`src/rtl/alu_mc.sv`:
```
// Multi-cycle ALU: single-cycle logic/arith ops, iterative shift-add multiply
// and restoring shift-subtract divide, sequenced by an IDLE/CALC/DONE FSM.
module alu_mc #(
   parameter int WIDTH = 32
) (
   input  logic             clk,
   input  logic             rst,
   input  logic             start,
   input  logic [3:0]       ALUctr,
   input  logic [WIDTH-1:0] busA,
   input  logic [WIDTH-1:0] busB,
   output logic             busy,
   output logic             done,
   output logic [WIDTH-1:0] ALUresult,
   output logic [WIDTH-1:0] ALUresultHi,
   output logic             Zero,
   output logic             Overflow
);
   // state | meaning
   // IDLE  | waiting for start
   // CALC  | one multiply/divide iteration per cycle
   // DONE  | results valid, done pulses for this cycle
   typedef enum logic [1:0] {IDLE, CALC, DONE} state_t;

   localparam logic [3:0] OP_ADD   = 4'b0000;
   localparam logic [3:0] OP_ADDU  = 4'b0001;
   localparam logic [3:0] OP_SUB   = 4'b0010;
   localparam logic [3:0] OP_SUBU  = 4'b0011;
   localparam logic [3:0] OP_OR    = 4'b0100;
   localparam logic [3:0] OP_AND   = 4'b0101;
   localparam logic [3:0] OP_XOR   = 4'b0110;
   localparam logic [3:0] OP_SLT   = 4'b0111;
   localparam logic [3:0] OP_SLTU  = 4'b1000;
   localparam logic [3:0] OP_MULTU = 4'b1001;
   localparam logic [3:0] OP_DIVU  = 4'b1010;

   localparam int CNT_W = $clog2(WIDTH);
   localparam logic [CNT_W-1:0] LAST = CNT_W'(WIDTH - 1);

   state_t           state, state_nxt;
   logic [CNT_W-1:0] cnt;
   logic             op_mul;
   logic [WIDTH-1:0] opnd;
   logic [WIDTH-1:0] wk_hi, wk_lo;
   logic [WIDTH-1:0] step_hi, step_lo;
   logic [WIDTH-1:0] add_res, sub_res, sc_res;
   logic             sc_ovf;
   logic [WIDTH:0]   mul_sum, div_sh;
   logic [WIDTH-1:0] div_rem;
   logic             div_ge;
   logic             accept, iter_op, last_iter;

   assign accept    = start && (state == IDLE);
   assign iter_op   = (ALUctr == OP_MULTU) || (ALUctr == OP_DIVU);
   assign last_iter = (state == CALC) && (cnt == LAST);
   assign add_res   = busA + busB;
   assign sub_res   = busA - busB;

   always_ff @(posedge clk or posedge rst) begin
      if (rst) state <= IDLE;
      else     state <= state_nxt;
   end

   always_comb begin
      state_nxt = state;
      case (state)
         IDLE:    if (start) state_nxt = iter_op ? CALC : DONE;
         CALC:    if (cnt == LAST) state_nxt = DONE;
         DONE:    state_nxt = IDLE;
         default: state_nxt = IDLE;
      endcase
   end

   always_comb begin
      busy = (state != IDLE);
      done = (state == DONE);
   end

   always_comb begin
      sc_res = '0;
      sc_ovf = 1'b0;
      case (ALUctr)
         OP_ADD: begin
            sc_res = add_res;
            sc_ovf = (busA[WIDTH-1] == busB[WIDTH-1]) && (add_res[WIDTH-1] != busA[WIDTH-1]);
         end
         OP_ADDU: sc_res = add_res;
         OP_SUB: begin
            sc_res = sub_res;
            sc_ovf = (busA[WIDTH-1] != busB[WIDTH-1]) && (sub_res[WIDTH-1] != busA[WIDTH-1]);
         end
         OP_SUBU: sc_res = sub_res;
         OP_OR:   sc_res = busA | busB;
         OP_AND:  sc_res = busA & busB;
         OP_XOR:  sc_res = busA ^ busB;
         OP_SLT:  sc_res = {{(WIDTH-1){1'b0}}, ($signed(busA) < $signed(busB))};
         OP_SLTU: sc_res = {{(WIDTH-1){1'b0}}, (busA < busB)};
         default: sc_res = '0;
      endcase
   end

   // wk_hi: product high half / partial remainder; wk_lo: multiplier / quotient
   always_comb begin
      mul_sum = {1'b0, wk_hi} + ({1'b0, opnd} & {(WIDTH+1){wk_lo[0]}});
      div_sh  = {wk_hi, wk_lo[WIDTH-1]};
      div_ge  = div_sh >= {1'b0, opnd};
      div_rem = div_sh[WIDTH-1:0] - opnd;
      if (op_mul) begin
         step_hi = mul_sum[WIDTH:1];
         step_lo = {mul_sum[0], wk_lo[WIDTH-1:1]};
      end else begin
         step_hi = div_ge ? div_rem : div_sh[WIDTH-1:0];
         step_lo = {wk_lo[WIDTH-2:0], div_ge};
      end
   end

   always_ff @(posedge clk or posedge rst) begin
      if (rst) begin
         cnt         <= '0;
         op_mul      <= 1'b0;
         opnd        <= '0;
         wk_hi       <= '0;
         wk_lo       <= '0;
         ALUresult   <= '0;
         ALUresultHi <= '0;
         Zero        <= 1'b0;
         Overflow    <= 1'b0;
      end else if (accept) begin
         cnt    <= '0;
         op_mul <= (ALUctr == OP_MULTU);
         opnd   <= (ALUctr == OP_MULTU) ? busA : busB;
         wk_hi  <= '0;
         wk_lo  <= (ALUctr == OP_MULTU) ? busB : busA;
         if (!iter_op) begin
            ALUresult   <= sc_res;
            ALUresultHi <= '0;
            Zero        <= (sc_res == '0);
            Overflow    <= sc_ovf;
         end
      end else if (state == CALC) begin
         cnt   <= cnt + 1'b1;
         wk_hi <= step_hi;
         wk_lo <= step_lo;
         if (last_iter) begin
            ALUresult   <= step_lo;
            ALUresultHi <= step_hi;
            Zero        <= (step_lo == '0);
            Overflow    <= 1'b0;
         end
      end
   end
endmodule

```
`config.mk`:
```
export PLATFORM = ihp-sg13g2
export DESIGN_NAME = alu_mc
export DESIGN_NICKNAME = d
export VERILOG_FILES = /design/src/rtl/alu_mc.sv
export SDC_FILE = /design/constraint.sdc
export NUM_CORES = 1
export LEC_CHECK = 0
export ABC_AREA = 1
export BUFFER_PORTS_ARGS = -buffer_cell sg13g2_buf_4
export CORE_MARGIN = 24
export CORE_UTILIZATION = 61
export CTS_CLUSTER_DIAMETER = 50
export CTS_CLUSTER_SIZE = 5
export DETAILED_ROUTE_END_ITERATION = 7
export GPL_TIMING_DRIVEN = 0
export PLACE_DENSITY = 0.81
export SLEW_MARGIN = 20
export SYNTH_ARGS = -nofsm -noshare
export SYNTH_HDL_FRONTEND = slang
export SYNTH_SLANG_ARGS = --single-unit
```
`constraint.sdc`:
```
create_clock -name clk -period 6.26 [get_ports clk]
set_input_delay 0.313 -clock clk [delete_from_list [all_inputs] [get_ports clk]]
set_output_delay 0.313 -clock clk [all_outputs]
set_load 0.05 [all_outputs]
```
# ---- Yosys cells after proc, flatten, opt, wreduce, memory -nomap -nowiden
# Cells that the tools add are included.
dict set report word_totals {
  in_bits 71
  out_inout_bits 68
  regBits 170
  elab_cells 91
}
dict set report op_classes {
  bitwise_logic 4
  add_sub_neg 5
  eq_ne 20
  n_reduce_logical 16
  n_lt_le_gt_ge 3
  muxes 33
}
# cell count
set ops {}
lappend ops {{two-way mux 32 bit} 17}
lappend ops {{case mux 32 bit (7 select lines)} 1}
lappend ops {{logical NOT 32 bit} 2}
lappend ops {{less-than comparator 32 bit} 2}
lappend ops {{subtractor 32 bit} 2}
lappend ops {{adder 32 x 33 -> 33 bit} 1}
lappend ops {{AND 32 x 33 -> 33 bit} 1}
lappend ops {{>= comparator 33 x 32 -> 1 bit} 1}
lappend ops {{adder 32 bit} 1}
lappend ops {{AND 32 bit} 1}
lappend ops {{bitwise OR 32 bit} 1}
lappend ops {{bitwise XOR 32 bit} 1}
lappend ops {{== test 4 x 3 -> 1 bit, second input constant} 4}
lappend ops {{== test 4 bit, second input constant} 3}
lappend ops {{two-way mux 5 bit} 2}
lappend ops {{== test 4 x 2 -> 1 bit, second input constant} 2}
lappend ops {{two-way mux 1 bit} 8}
lappend ops {{two-way mux 2 bit} 3}
lappend ops {{inequality test 2 bit, second input constant} 3}
lappend ops {{nonzero test 2 bit} 3}
lappend ops {{adder 5 x 1 -> 5 bit, second input constant} 1}
lappend ops {{== test 5 bit, second input constant} 1}
lappend ops {{== test 4 x 1 -> 1 bit, second input constant} 1}
lappend ops {{logical AND 1 bit} 4}
lappend ops {{12 further kinds} 15}

# ---- Longest topological paths before layout
# Gate-level depths: netlist of run 1.
dict set report depth {
  word_depth 7
  depth_mapped 45
  depth_no_buf 42
}

# ---- Least setup slack after synthesis of run 1
# Ideal clock, no wire load.
dict set report synth_timing {
  path_type {register to register}
  from {register state[1]}
  to {register Zero}
  arrival_ns 2.644
  period_less_slack_ns 2.763
  path_buffers 1
  setup_slack_ns 3.497
  stages_incl_launch_ff 31
  required_time_ns 6.141
  cell_sequence {dfrbpq_1 > inv_1 > nand2_1 > nor2b_1 > buf_1 > inv_1 > a21oi_1 > nand4_1 > nor3_1 > nand3_1 > nor4_1 > nand2_1 > nor2_1 > nand2_1 > nor2_1 > nand2_1 > nor2_1 > nand2_1 > nor2_1 > nand2_1 > nor2_1 > nand2_1 > nor2_1 > nand2_1 > nor3_2 > nand3_1 > nor2_2 > nand2_2 > nor3_2 > nor2_2 > nor2_2}
}
# item line
set synth_rtl {}
lappend synth_rtl {{from (decl)} 40} ;# state_t state, state_nxt;
lappend synth_rtl {{from (signal assigned)} 61} ;# else state <= state_nxt;
lappend synth_rtl {{to (signal assigned)} 137} ;# Zero <= (sc_res == '0);
lappend synth_rtl {{to (signal assigned)} 147} ;# Zero <= (step_lo == '0);
lappend synth_rtl {{to (decl)} 16} ;# output logic Zero,

# ---- Worst setup path in the final report of run 1
dict set report layout_timing {
  from {register wk_hi[0]}
  to {register ALUresultHi[12]}
}
dict set report layout_between {
  elab_chain_len 6
  elab_cells_between_ends 8
  cone_classes {add/sub (2); order compare (1); mux (5)}
}
# item line
set layout_lines {}
lappend layout_lines {{from (decl)} 44} ;# logic [WIDTH-1:0] wk_hi, wk_lo;
lappend layout_lines {{from (signal assigned)} 142} ;# wk_hi <= step_hi;
lappend layout_lines {{subtractor 32 bit or >= comparator 33 x 32 -> 1 bit (tied branches)} {107, 106}}
lappend layout_lines {{two-way mux 32 bit} 112} ;# step_hi = div_ge ? div_rem : div_sh[WIDTH-1:0];
lappend layout_lines {{two-way mux 32 bit *} 108} ;# if (op_mul) begin
lappend layout_lines {{two-way mux 32 bit *} 144} ;# if (last_iter) begin
lappend layout_lines {{two-way mux 32 bit *} 140} ;# end else if (state == CALC) begin
lappend layout_lines {{two-way mux 32 bit *} 128} ;# end else if (accept) begin
lappend layout_lines {{to (signal assigned)} 146} ;# ALUresultHi <= step_hi;
lappend layout_lines {{to (decl)} 15} ;# output logic [WIDTH-1:0] ALUresultHi,
# Mark *: on every way between the ends. The rest lies on a longest branch, timed or not. The select of a mux whose other input is x is not followed.
# A chain may end at the register's enable or synchronous reset.

==> results of run 1 <==
==> report_power, final <==
part           internal, mW  total (mW)  switching [mW]
Combinational          1.02        2.67            1.65
Clock                 0.764        1.16           0.396
Sequential             1.98        2.14           0.164
==> synthesized netlist by cell type <==
| master | count | area [um^2] |
|---|---|---|
| inv_1 | 274 | 1490 |
| a221oi_1 | 12 | 174 |
| buf_2 | 3 | 27.2 |
| inv_2 | 28 | 203 |
| a22oi_1 | 87 | 944 |
| nand4_1 | 12 | 131 |
| buf_8 | 53 | 1250 |
| nor2_1 | 291 | 2110 |
| buf_4 | 7 | 102 |
| inv_8 | 1 | 18.1 |
| nand2_1 | 454 | 3290 |
| and2_1 | 11 | 99.8 |
| nand3b_1 | 11 | 140 |
| nor4_1 | 4 | 43.5 |
| a21oi_1 | 263 | 2390 |
| and3_1 | 6 | 76.2 |
| nand2b_1 | 38 | 345 |
| nand3_1 | 173 | 1570 |
| nor3_2 | 3 | 49.0 |
| nor2b_1 | 26 | 236 |
| nand2b_2 | 18 | 261 |
| o21ai_1 | 216 | 1960 |
| nor3_1 | 43 | 390 |
| buf_16 | 15 | 680 |
| inv_4 | 3 | 32.7 |
| nor2_2 | 26 | 283 |
| nand2_2 | 161 | 1750 |
| or2_2 | 1 | 10.9 |
| inv_16 | 2 | 68.9 |
| nor2b_2 | 2 | 25.4 |
| xnor2_1 | 38 | 552 |
| xor2_1 | 16 | 232 |
| a21o_1 | 6 | 76.2 |
| a21oi_2 | 8 | 116 |
| dfrbpq_1 | 170 | 8330 |
| buf_1 | 92 | 668 |
==> worst max-delay path by stage <==
stage             start         endpoint  depth (start not counted)
2_1_floorplan       rst   ALUresultHi[0]                          1
3_3_place_gp        rst     ALUresult[7]                          2
3_5_place_dp   wk_hi[0]   ALUresultHi[8]                         44
4_1_cts        wk_hi[0]   ALUresultHi[8]                         44
5_1_grt        wk_hi[0]   ALUresultHi[8]                         44
6_report       wk_hi[0]  ALUresultHi[12]                         46
==> routing by layer <==
metal   GRT usage [%]  wire, um
Metal5              0       356
Metal3           23.4     36800
Metal2           36.7     37800
Metal4           1.77     10400
==> area by class of cell <==
cell class	instances	area, um^2
Clock inverter	10	54.4
Multi-Input combinational cell	1926	17300
Sequential cell	170	8330
Inverter	308	1810
Clock buffer	49	1500
Fill cell	2479	14700
Buffer	170	2730
Timing Repair Buffer	224	2290
==> stage by stage <==
stage,hold slack (ps),power [mW],setup WS (ps),utilization [%]
2_1_floorplan,270,4.02,2850,-
3_3_place_gp,282,4.64,1660,64.6
3_5_place_dp,283,4.75,2510,66.5
4_1_cts,88.3,5.92,2510,69.7
5_1_grt,39.5,6.26,2150,69.7
6_report,119,5.98,2480,69.7
==> tightest hold or removal path, cell delays in order <==
cell	delay, ps
buf_8	70
nand2_1	40
a22oi_1	50
==> sequential cells by signal, indices dropped and copies added (netlist names) <==
name,count
Zero,1
cnt,5
wk_lo,32
ALUresult,32
ALUresultHi,32
state,2
opnd,32
op_mul,1
Overflow,1
wk_hi,32
==> placed cells by master (no fill, tap or decap), types with 4 or more instances in the layout <==
master and n:
a21oi_2 8, nor2_1 291, buf_8 86, nor3_1 43, nor4_1 4, nand2_2 161, and3_1 6, nand3b_1 11
nand3_1 173, nor2b_1 26, and2_1 11, xor2_1 16, nand2_1 454, buf_1 224, a22oi_1 87, a21o_1 6
inv_1 284, dfrbpq_1 170, buf_16 31, nand2b_1 38, nand2b_2 18, a221oi_1 12, o21ai_1 216, xnor2_1 38
nor2_2 26, nand4_1 12, a21oi_1 263, inv_2 28, buf_4 99
==> logic make-up after synthesis <==
family,count (synthesis),share of synthesized area [%]
AO/OA/AOI/OAI,592,18.8
XOR/XNOR,54,2.60
buffers and inverters,478,15.1
flip-flops,170,27.6
AND/OR/NAND/NOR,1280,35.9
==> impl_metrics.ini, run 1 <==
[cts]
cts_buffers = 49
clock-root-buffer = buf_8
cts_setup_buffers = 0
insertion_delay_ps = 380
clk_path_buf_depth = 3
htreeDepth = 5
holdBufCountCts = 0
cts_resized = 0
clk_transition_reported_paths_ps = 30
clock_sinks = 170
cts_tree = built

[critical_path]
cp_common_cell = nand2_2
cp_data_arrival_time_ps = 4040
startpoint_type = flop
worst_path_max_delay_cell = buf_1
r2r_end = ALUresultHi[12]
critPathRequiredTime_ps = 6520
slowest_delay_ps = 230
path_class = flop to flop
endpoint_kind = flop
rrSetupSlack_ps = 2480
path_buf_inv = 8
r2r_cells = 46
path_max_fanout = 8
cp_top_family = simple AND/OR/NAND/NOR gates
r2r-start = wk_hi[0]

[global_routing]
grt_pass1_vias = 17800
grt_first_pass_wirelength_um = 126000
overflow = 0
antenna_found_initial = 0
track_usage_pct = 15.1
grt_max_degree = 17

[floorplan]
start_util_pct = 61.8
row_count = 58
nWellTaps = 0
fp.dieH_um = 270
pin_count = 139
die_w_um = 270
die_area_um2 = 73000
core_area_um2 = 48700

[drt]
vias_per_cell = 6.66
via_count = 19000
dr.pass1.iters = 5
wl_um = 85300
postRouteAntennaNets = 0
drc = 0
avgRoutedWirePerCell_um = 29.9
drt_iter0_markers = 1945

[finish]
stdcell_area_um2 = 34000
drive_above_1_share_pct = 16.5
syn2layout_area_growth_pct = 12.8
fin_cells = 2857
diodes = 0
nets = 2920

[timing]
tightest_slew_ps = 416
maxSlewHeadroom_pct = 83.4
finalSetupTns_ps = 0
min_period_ps = 3780
hold_viol = 0
post-route-period-util_pct = 60.4
finalSetupViolCount = 0
fin_skew_ps = 18.9
rsz0062_at_grt = false
maxSlewViolCount = 0
max_freq_mhz = 264
drv_fanout = 1

[yosys]
avgSynthCellArea_um2 = 11.7
syn_nets = 2645
synthCells = 2574
synth.distinct_cells = 36
synth-seq-area-share_pct = 27.6
synth_seq_cells = 170
synth_warnings = 1
syn_area_um2 = 30100

[pwr]
p_leak_nw = 1160
power_density_nw_per_um2 = 176
vdd_drop_max_uv = 6430

[status]
violations = max-fanout violations
outcome = finished, violations left

[hold_path]
min_to = opnd[7]
holdPathStages = 3
hold_path.class = primary input to flop
min_from = busA[7]

[place]
place_inst = 2798
place_area_um2 = 32400
place.port_buffers = 92
gp_congestion = 0.540
hpwlAfterDp_um = 70000

[job]
max_cap_viol_count = 0
(Power assumes the default switching activity.)
==> run 2: changes to the inputs <==
- CORE_UTILIZATION: 61 -> 57
- PLACE_DENSITY: 0.81 -> 0.8
- clock period: 6.26 -> 3.2 ns (I/O delays scaled with it)
==> impl_metrics.ini, run 2 (synthesized netlist as in run 1, its figures left out) <==
[drt]
vias_per_cell = 6.68
dr.pass1.iters = 5
wl_um = 92000
wl_metal3_um = 38500
drt_iter0_markers = 2056
via_count = 20300
drc = 0
wl_metal4_um = 13500
postRouteAntennaNets = 0
avgRoutedWirePerCell_um = 30.3
wl_metal2_um = 39600

[global_routing]
grt_max_degree = 17
track_usage_pct = 14.9
overflow = 0
grt_first_pass_wirelength_um = 133000
antenna_found_initial = 0
grt_pass1_vias = 18500

[timing]
finalSetupViolCount = 22
tightest_slew_ps = 431
fin_skew_ps = 9.93
holdWs_ps = 30.2
post-route-period-util_pct = 103
rsz0062_at_grt = true
min_period_ps = 3310
max_freq_mhz = 302
maxSlewHeadroom_pct = 82.8
finalSetupTns_ps = -897
timing.final.ws_setup_ps = -109
drv_fanout = 1
maxSlewViolCount = 0
hold_viol = 0

[place]
place.port_buffers = 92
pre_cts_slack_ps = -527
place_area_um2 = 32400
gp_congestion = 0.521
hpwlAfterDp_um = 70700

[cts]
htreeDepth = 5
insertion_delay_ps = 380
clk_transition_reported_paths_ps = 30
cts_tree = built
clock_sinks = 170
clock-root-buffer = buf_8
cts_buffers = 49
clk_path_buf_depth = 3

[pwr]
power_frac_clock_pct = 17.9
p_sw_share_pct = 37.1
intPower_mw = 7.97
p_leak_nw = 1280
seq_power_share_pct = 33.3
vdd_drop_max_uv = 7120
comb_power_share_pct = 48.8
switching_power_mw = 4.69
power_density_nw_per_um2 = 348

[floorplan]
fp.dieH_um = 278
core_area_um2 = 52100
die_w_um = 278
die_area_um2 = 77200
nWellTaps = 0
pin_count = 139
start_util_pct = 57.8
row_count = 60

[critical_path]
path_class = flop to flop
slowest_delay_ps = 220
cp_data_arrival_time_ps = 3560
critPathRequiredTime_ps = 3450
worst_path_max_delay_cell = dfrbpq_1
path_max_fanout = 4
startpoint_type = flop
endpoint_kind = flop
cp_common_cell = nand2_2

[finish]
post-route-util_pct = 69.8
nets = 3096
diodes = 0
stdcell_area_um2 = 36400
syn2layout_area_growth_pct = 20.9
final_common_cell = nand2_1
drive_above_1_share_pct = 19.6
layout_common_cells = nand2_1, buf_1, nor2_1, inv_1, a21oi_1

[status]
outcome = finished, violations left
violations = max-fanout violations, negative setup slack

[job]
max_cap_viol_count = 0

[hold_path]
hold_path.class = primary input to flop
## run 2: cell types whose count changed in the layout (fill, tap and decap cells not counted), sizes merged
cell         change
buf            +153
dlygate4sd2      +1
dlygate4sd3     +22
## run 2: per-layer routing
layer | vias to the layer above | share of wire, % | track usage (%)
Metal3 | 1642 | 42 | 22.7
Metal4 | 58 | 15 | 2.91
Metal2 | 9185 | 43 | 35.7
Metal1 | 9374 | - | -
Metal5 | - | 0.52 | 0.0357
## run 2: worst max-delay path, delay by kind of cell, from the launching register on
kind	cells	cell delay (ps)
buffers and inverters	2	170
AO/OA/AOI/OAI	2	200
AND/OR/NAND/NOR	33	2620
flip-flops	1	220
## run 2: path summary, 6_finish.rpt
path | startpoint | end | slack, ps | depth (start not counted)
setup / recovery | opnd[0] | ALUresultHi[31] | -110 | 37
hold reg to reg | ALUresultHi[4] | ALUresultHi[4] | 290 | 2
setup reg to reg | opnd[0] | ALUresultHi[31] | -110 | 37
hold / removal | busB[1] | opnd[1] | 30 | 3
max in group asynchronous | rst | opnd[13] | 2200 | 6
min in group asynchronous | rst | wk_lo[6] | 210 | 3
## run 2: area by class of cell
class,instances,area [um^2]
fill,2523,15700
timing repair buffer,402,4310
multi-input combinational,1926,17600
clock inverter,10,54.4
buffer,168,2770
sequential,170,8330
inverter,308,1830
clock buffer,49,1500
## run 2: power groups by stage
stage                     clock, mW  sequential (mW)  combinational [mW]
final                          2.27             4.22                6.18
after CTS                      2.26             4.19                5.41
after floorplan                   0             4.63                3.21
after global placement            0             4.21                4.85
after global routing           2.37             4.27                6.58
after detailed placement          0             4.21                5.10
## run 2: metrics by stage
step,power [mW],instances
floorplan,7.84,2574
global placement,9.07,2666
detailed placement,9.31,2797
CTS,11.9,2953
global route,13.2,3033
finish,12.7,3033
## run 2: what timing repair did
item                                    in CTS  in global routing
cloned                                       0                  0
resized for setup                           31                130
endpoints found under the hold margin       18                  1
setup buffers                               80                 97
pin swaps                                   10                 42
endpoints found under the setup margin      63                 71
hold buffers                                22                  1
==> run 3: changes to the inputs <==
- CORE_ASPECT_RATIO: default -> 0.5
- GPL_TIMING_DRIVEN: 0 -> default
==> impl_metrics.ini, run 3 (synthesized netlist as in run 1, its figures left out) <==
[status]
outcome = finished, violations left
violations = max-fanout violations, negative setup slack

[critical_path]
endpoint_kind = flop
slowest_delay_ps = 200
path_max_fanout = 6
cp_data_arrival_time_ps = 3470
startpoint_type = flop
cp_common_cell = nand2_2
path_class = flop to flop
rrSetupSlack_ps = -90
critPathRequiredTime_ps = 3390
worst_path_max_delay_cell = o21ai_1

[timing]
min_period_ps = 3290
rsz0062_at_grt = true
drv_fanout = 1
max_freq_mhz = 304
finalSetupViolCount = 34
hold_viol = 0
tightest_slew_ps = 484
post-route-period-util_pct = 103
timing.final.ws_setup_ps = -87.0
fin_skew_ps = 26.7
maxSlewHeadroom_pct = 80.7
maxSlewViolCount = 0

[hold_path]
hold_path.class = primary input to flop

[drt]
drt_iter0_markers = 1505
drc = 0
vias_per_cell = 6.45
via_count = 18500
wl_metal4_um = 5580
wl_metal3_um = 37400
wl_um = 78100
dr.pass1.iters = 5
avgRoutedWirePerCell_um = 27.2
wl_metal2_um = 34500
postRouteAntennaNets = 0

[floorplan]
fp.dieH_um = 211
core_area_um2 = 51600
die_area_um2 = 78600
nWellTaps = 0
die_w_um = 373
start_util_pct = 58.4
row_count = 42
pin_count = 139

[cts]
clock-root-buffer = buf_16
cts_buffers = 49
clk_path_buf_depth = 3
htreeDepth = 5
clock_sinks = 170
clk_transition_reported_paths_ps = 20
cts_tree = built
insertion_delay_ps = 310

[global_routing]
antenna_found_initial = 0
grt_max_degree = 17
grt_pass1_vias = 17300
grt_first_pass_wirelength_um = 115000
overflow = 0
track_usage_pct = 12.3

[finish]
layout_common_cells = nand2_1, nor2_1, inv_1, a21oi_1, buf_1
syn2layout_area_growth_pct = 13.6
diodes = 0
post-route-util_pct = 66.3
drive_above_1_share_pct = 17.6
n_fill_cell = 2656
nets = 2930
final_common_cell = nand2_1

[pwr]
p_total_mw = 12.6
p_leak_nw = 1330
power_density_nw_per_um2 = 368
vdd_drop_max_uv = 10000

[place]
hpwlAfterDp_um = 61400
gp_congestion = 0.511
pre_cts_slack_ps = -102
place.port_buffers = 138

[job]
max_cap_viol_count = 0
-- run 3: cell types whose count changed in the layout (fill, tap and decap cells not counted), sizes merged --
cell,previous run,this run
dlygate4sd3,22,9
dlygate4sd2,1,0
buf,596,444
-- run 3: report_power, final --
part / switching (mW) / internal [mW]
Clock: 0.875 / 2.23
Combinational: 3.26 / 1.96
Sequential: 0.378 / 3.89
-- run 3: layout make-up --
type                    instances  area [um^2]  share of cell area (%)
clock buffers                  49         2220                    6.49
repair buffers                404         4370                    12.8
multi-input cells            1926        17400                    50.9
flip-flops and latches        170         8330                    24.3
inverters                     308         1820                    5.31
clock inverters                10         54.4                   0.159
-- run 3: path summary, 6_finish.rpt --
| kind | endpoint | startpoint | cells past startpoint |
|---|---|---|---|
| setup / recovery | wk_hi[1] | opnd[1] | 43 |
| hold / removal | opnd[5] | busA[5] | 3 |
| setup reg to reg | wk_hi[1] | opnd[1] | 43 |
| hold reg to reg | ALUresult[11] | ALUresult[11] | 2 |
| max in group asynchronous | wk_hi[17] | rst | 6 |
| min in group asynchronous | opnd[20] | rst | 3 |
-- run 3: per-layer routing --
metal	share of wire, %	track usage (%)
Metal5	0.76	0.104
Metal4	7.1	0.268
Metal2	44	26.9
Metal3	48	22.2
-- run 3: through the flow --
stage	TNS [ps]	instance area, um^2	cells	hold WS [ps]
after CTS	0	33200	2795	0.346
after floorplan	0	30100	2574	268
final	-1240	34200	2867	62.0
after detailed placement	-658	30900	2736	284
after global routing	-13900	34200	2867	7.32
after global placement	0	30900	2736	281
-- run 3: worst max-delay path: cells and delay by family (launching register included) --
kind            cells  cell delay (ps)
compound gates      2              250
buf+inv             5              360
flops               1              190
simple gates       36             2340
-- run 3: repair_timing --
item | CTS | global route
setup buffers | 0 | 65
hold buffers | 0 | 9
pin swaps | 1 | 22
gates resized for setup | 3 | 73
endpoints found under the setup margin | 13 | 67
endpoints found under the hold margin | 0 | 9
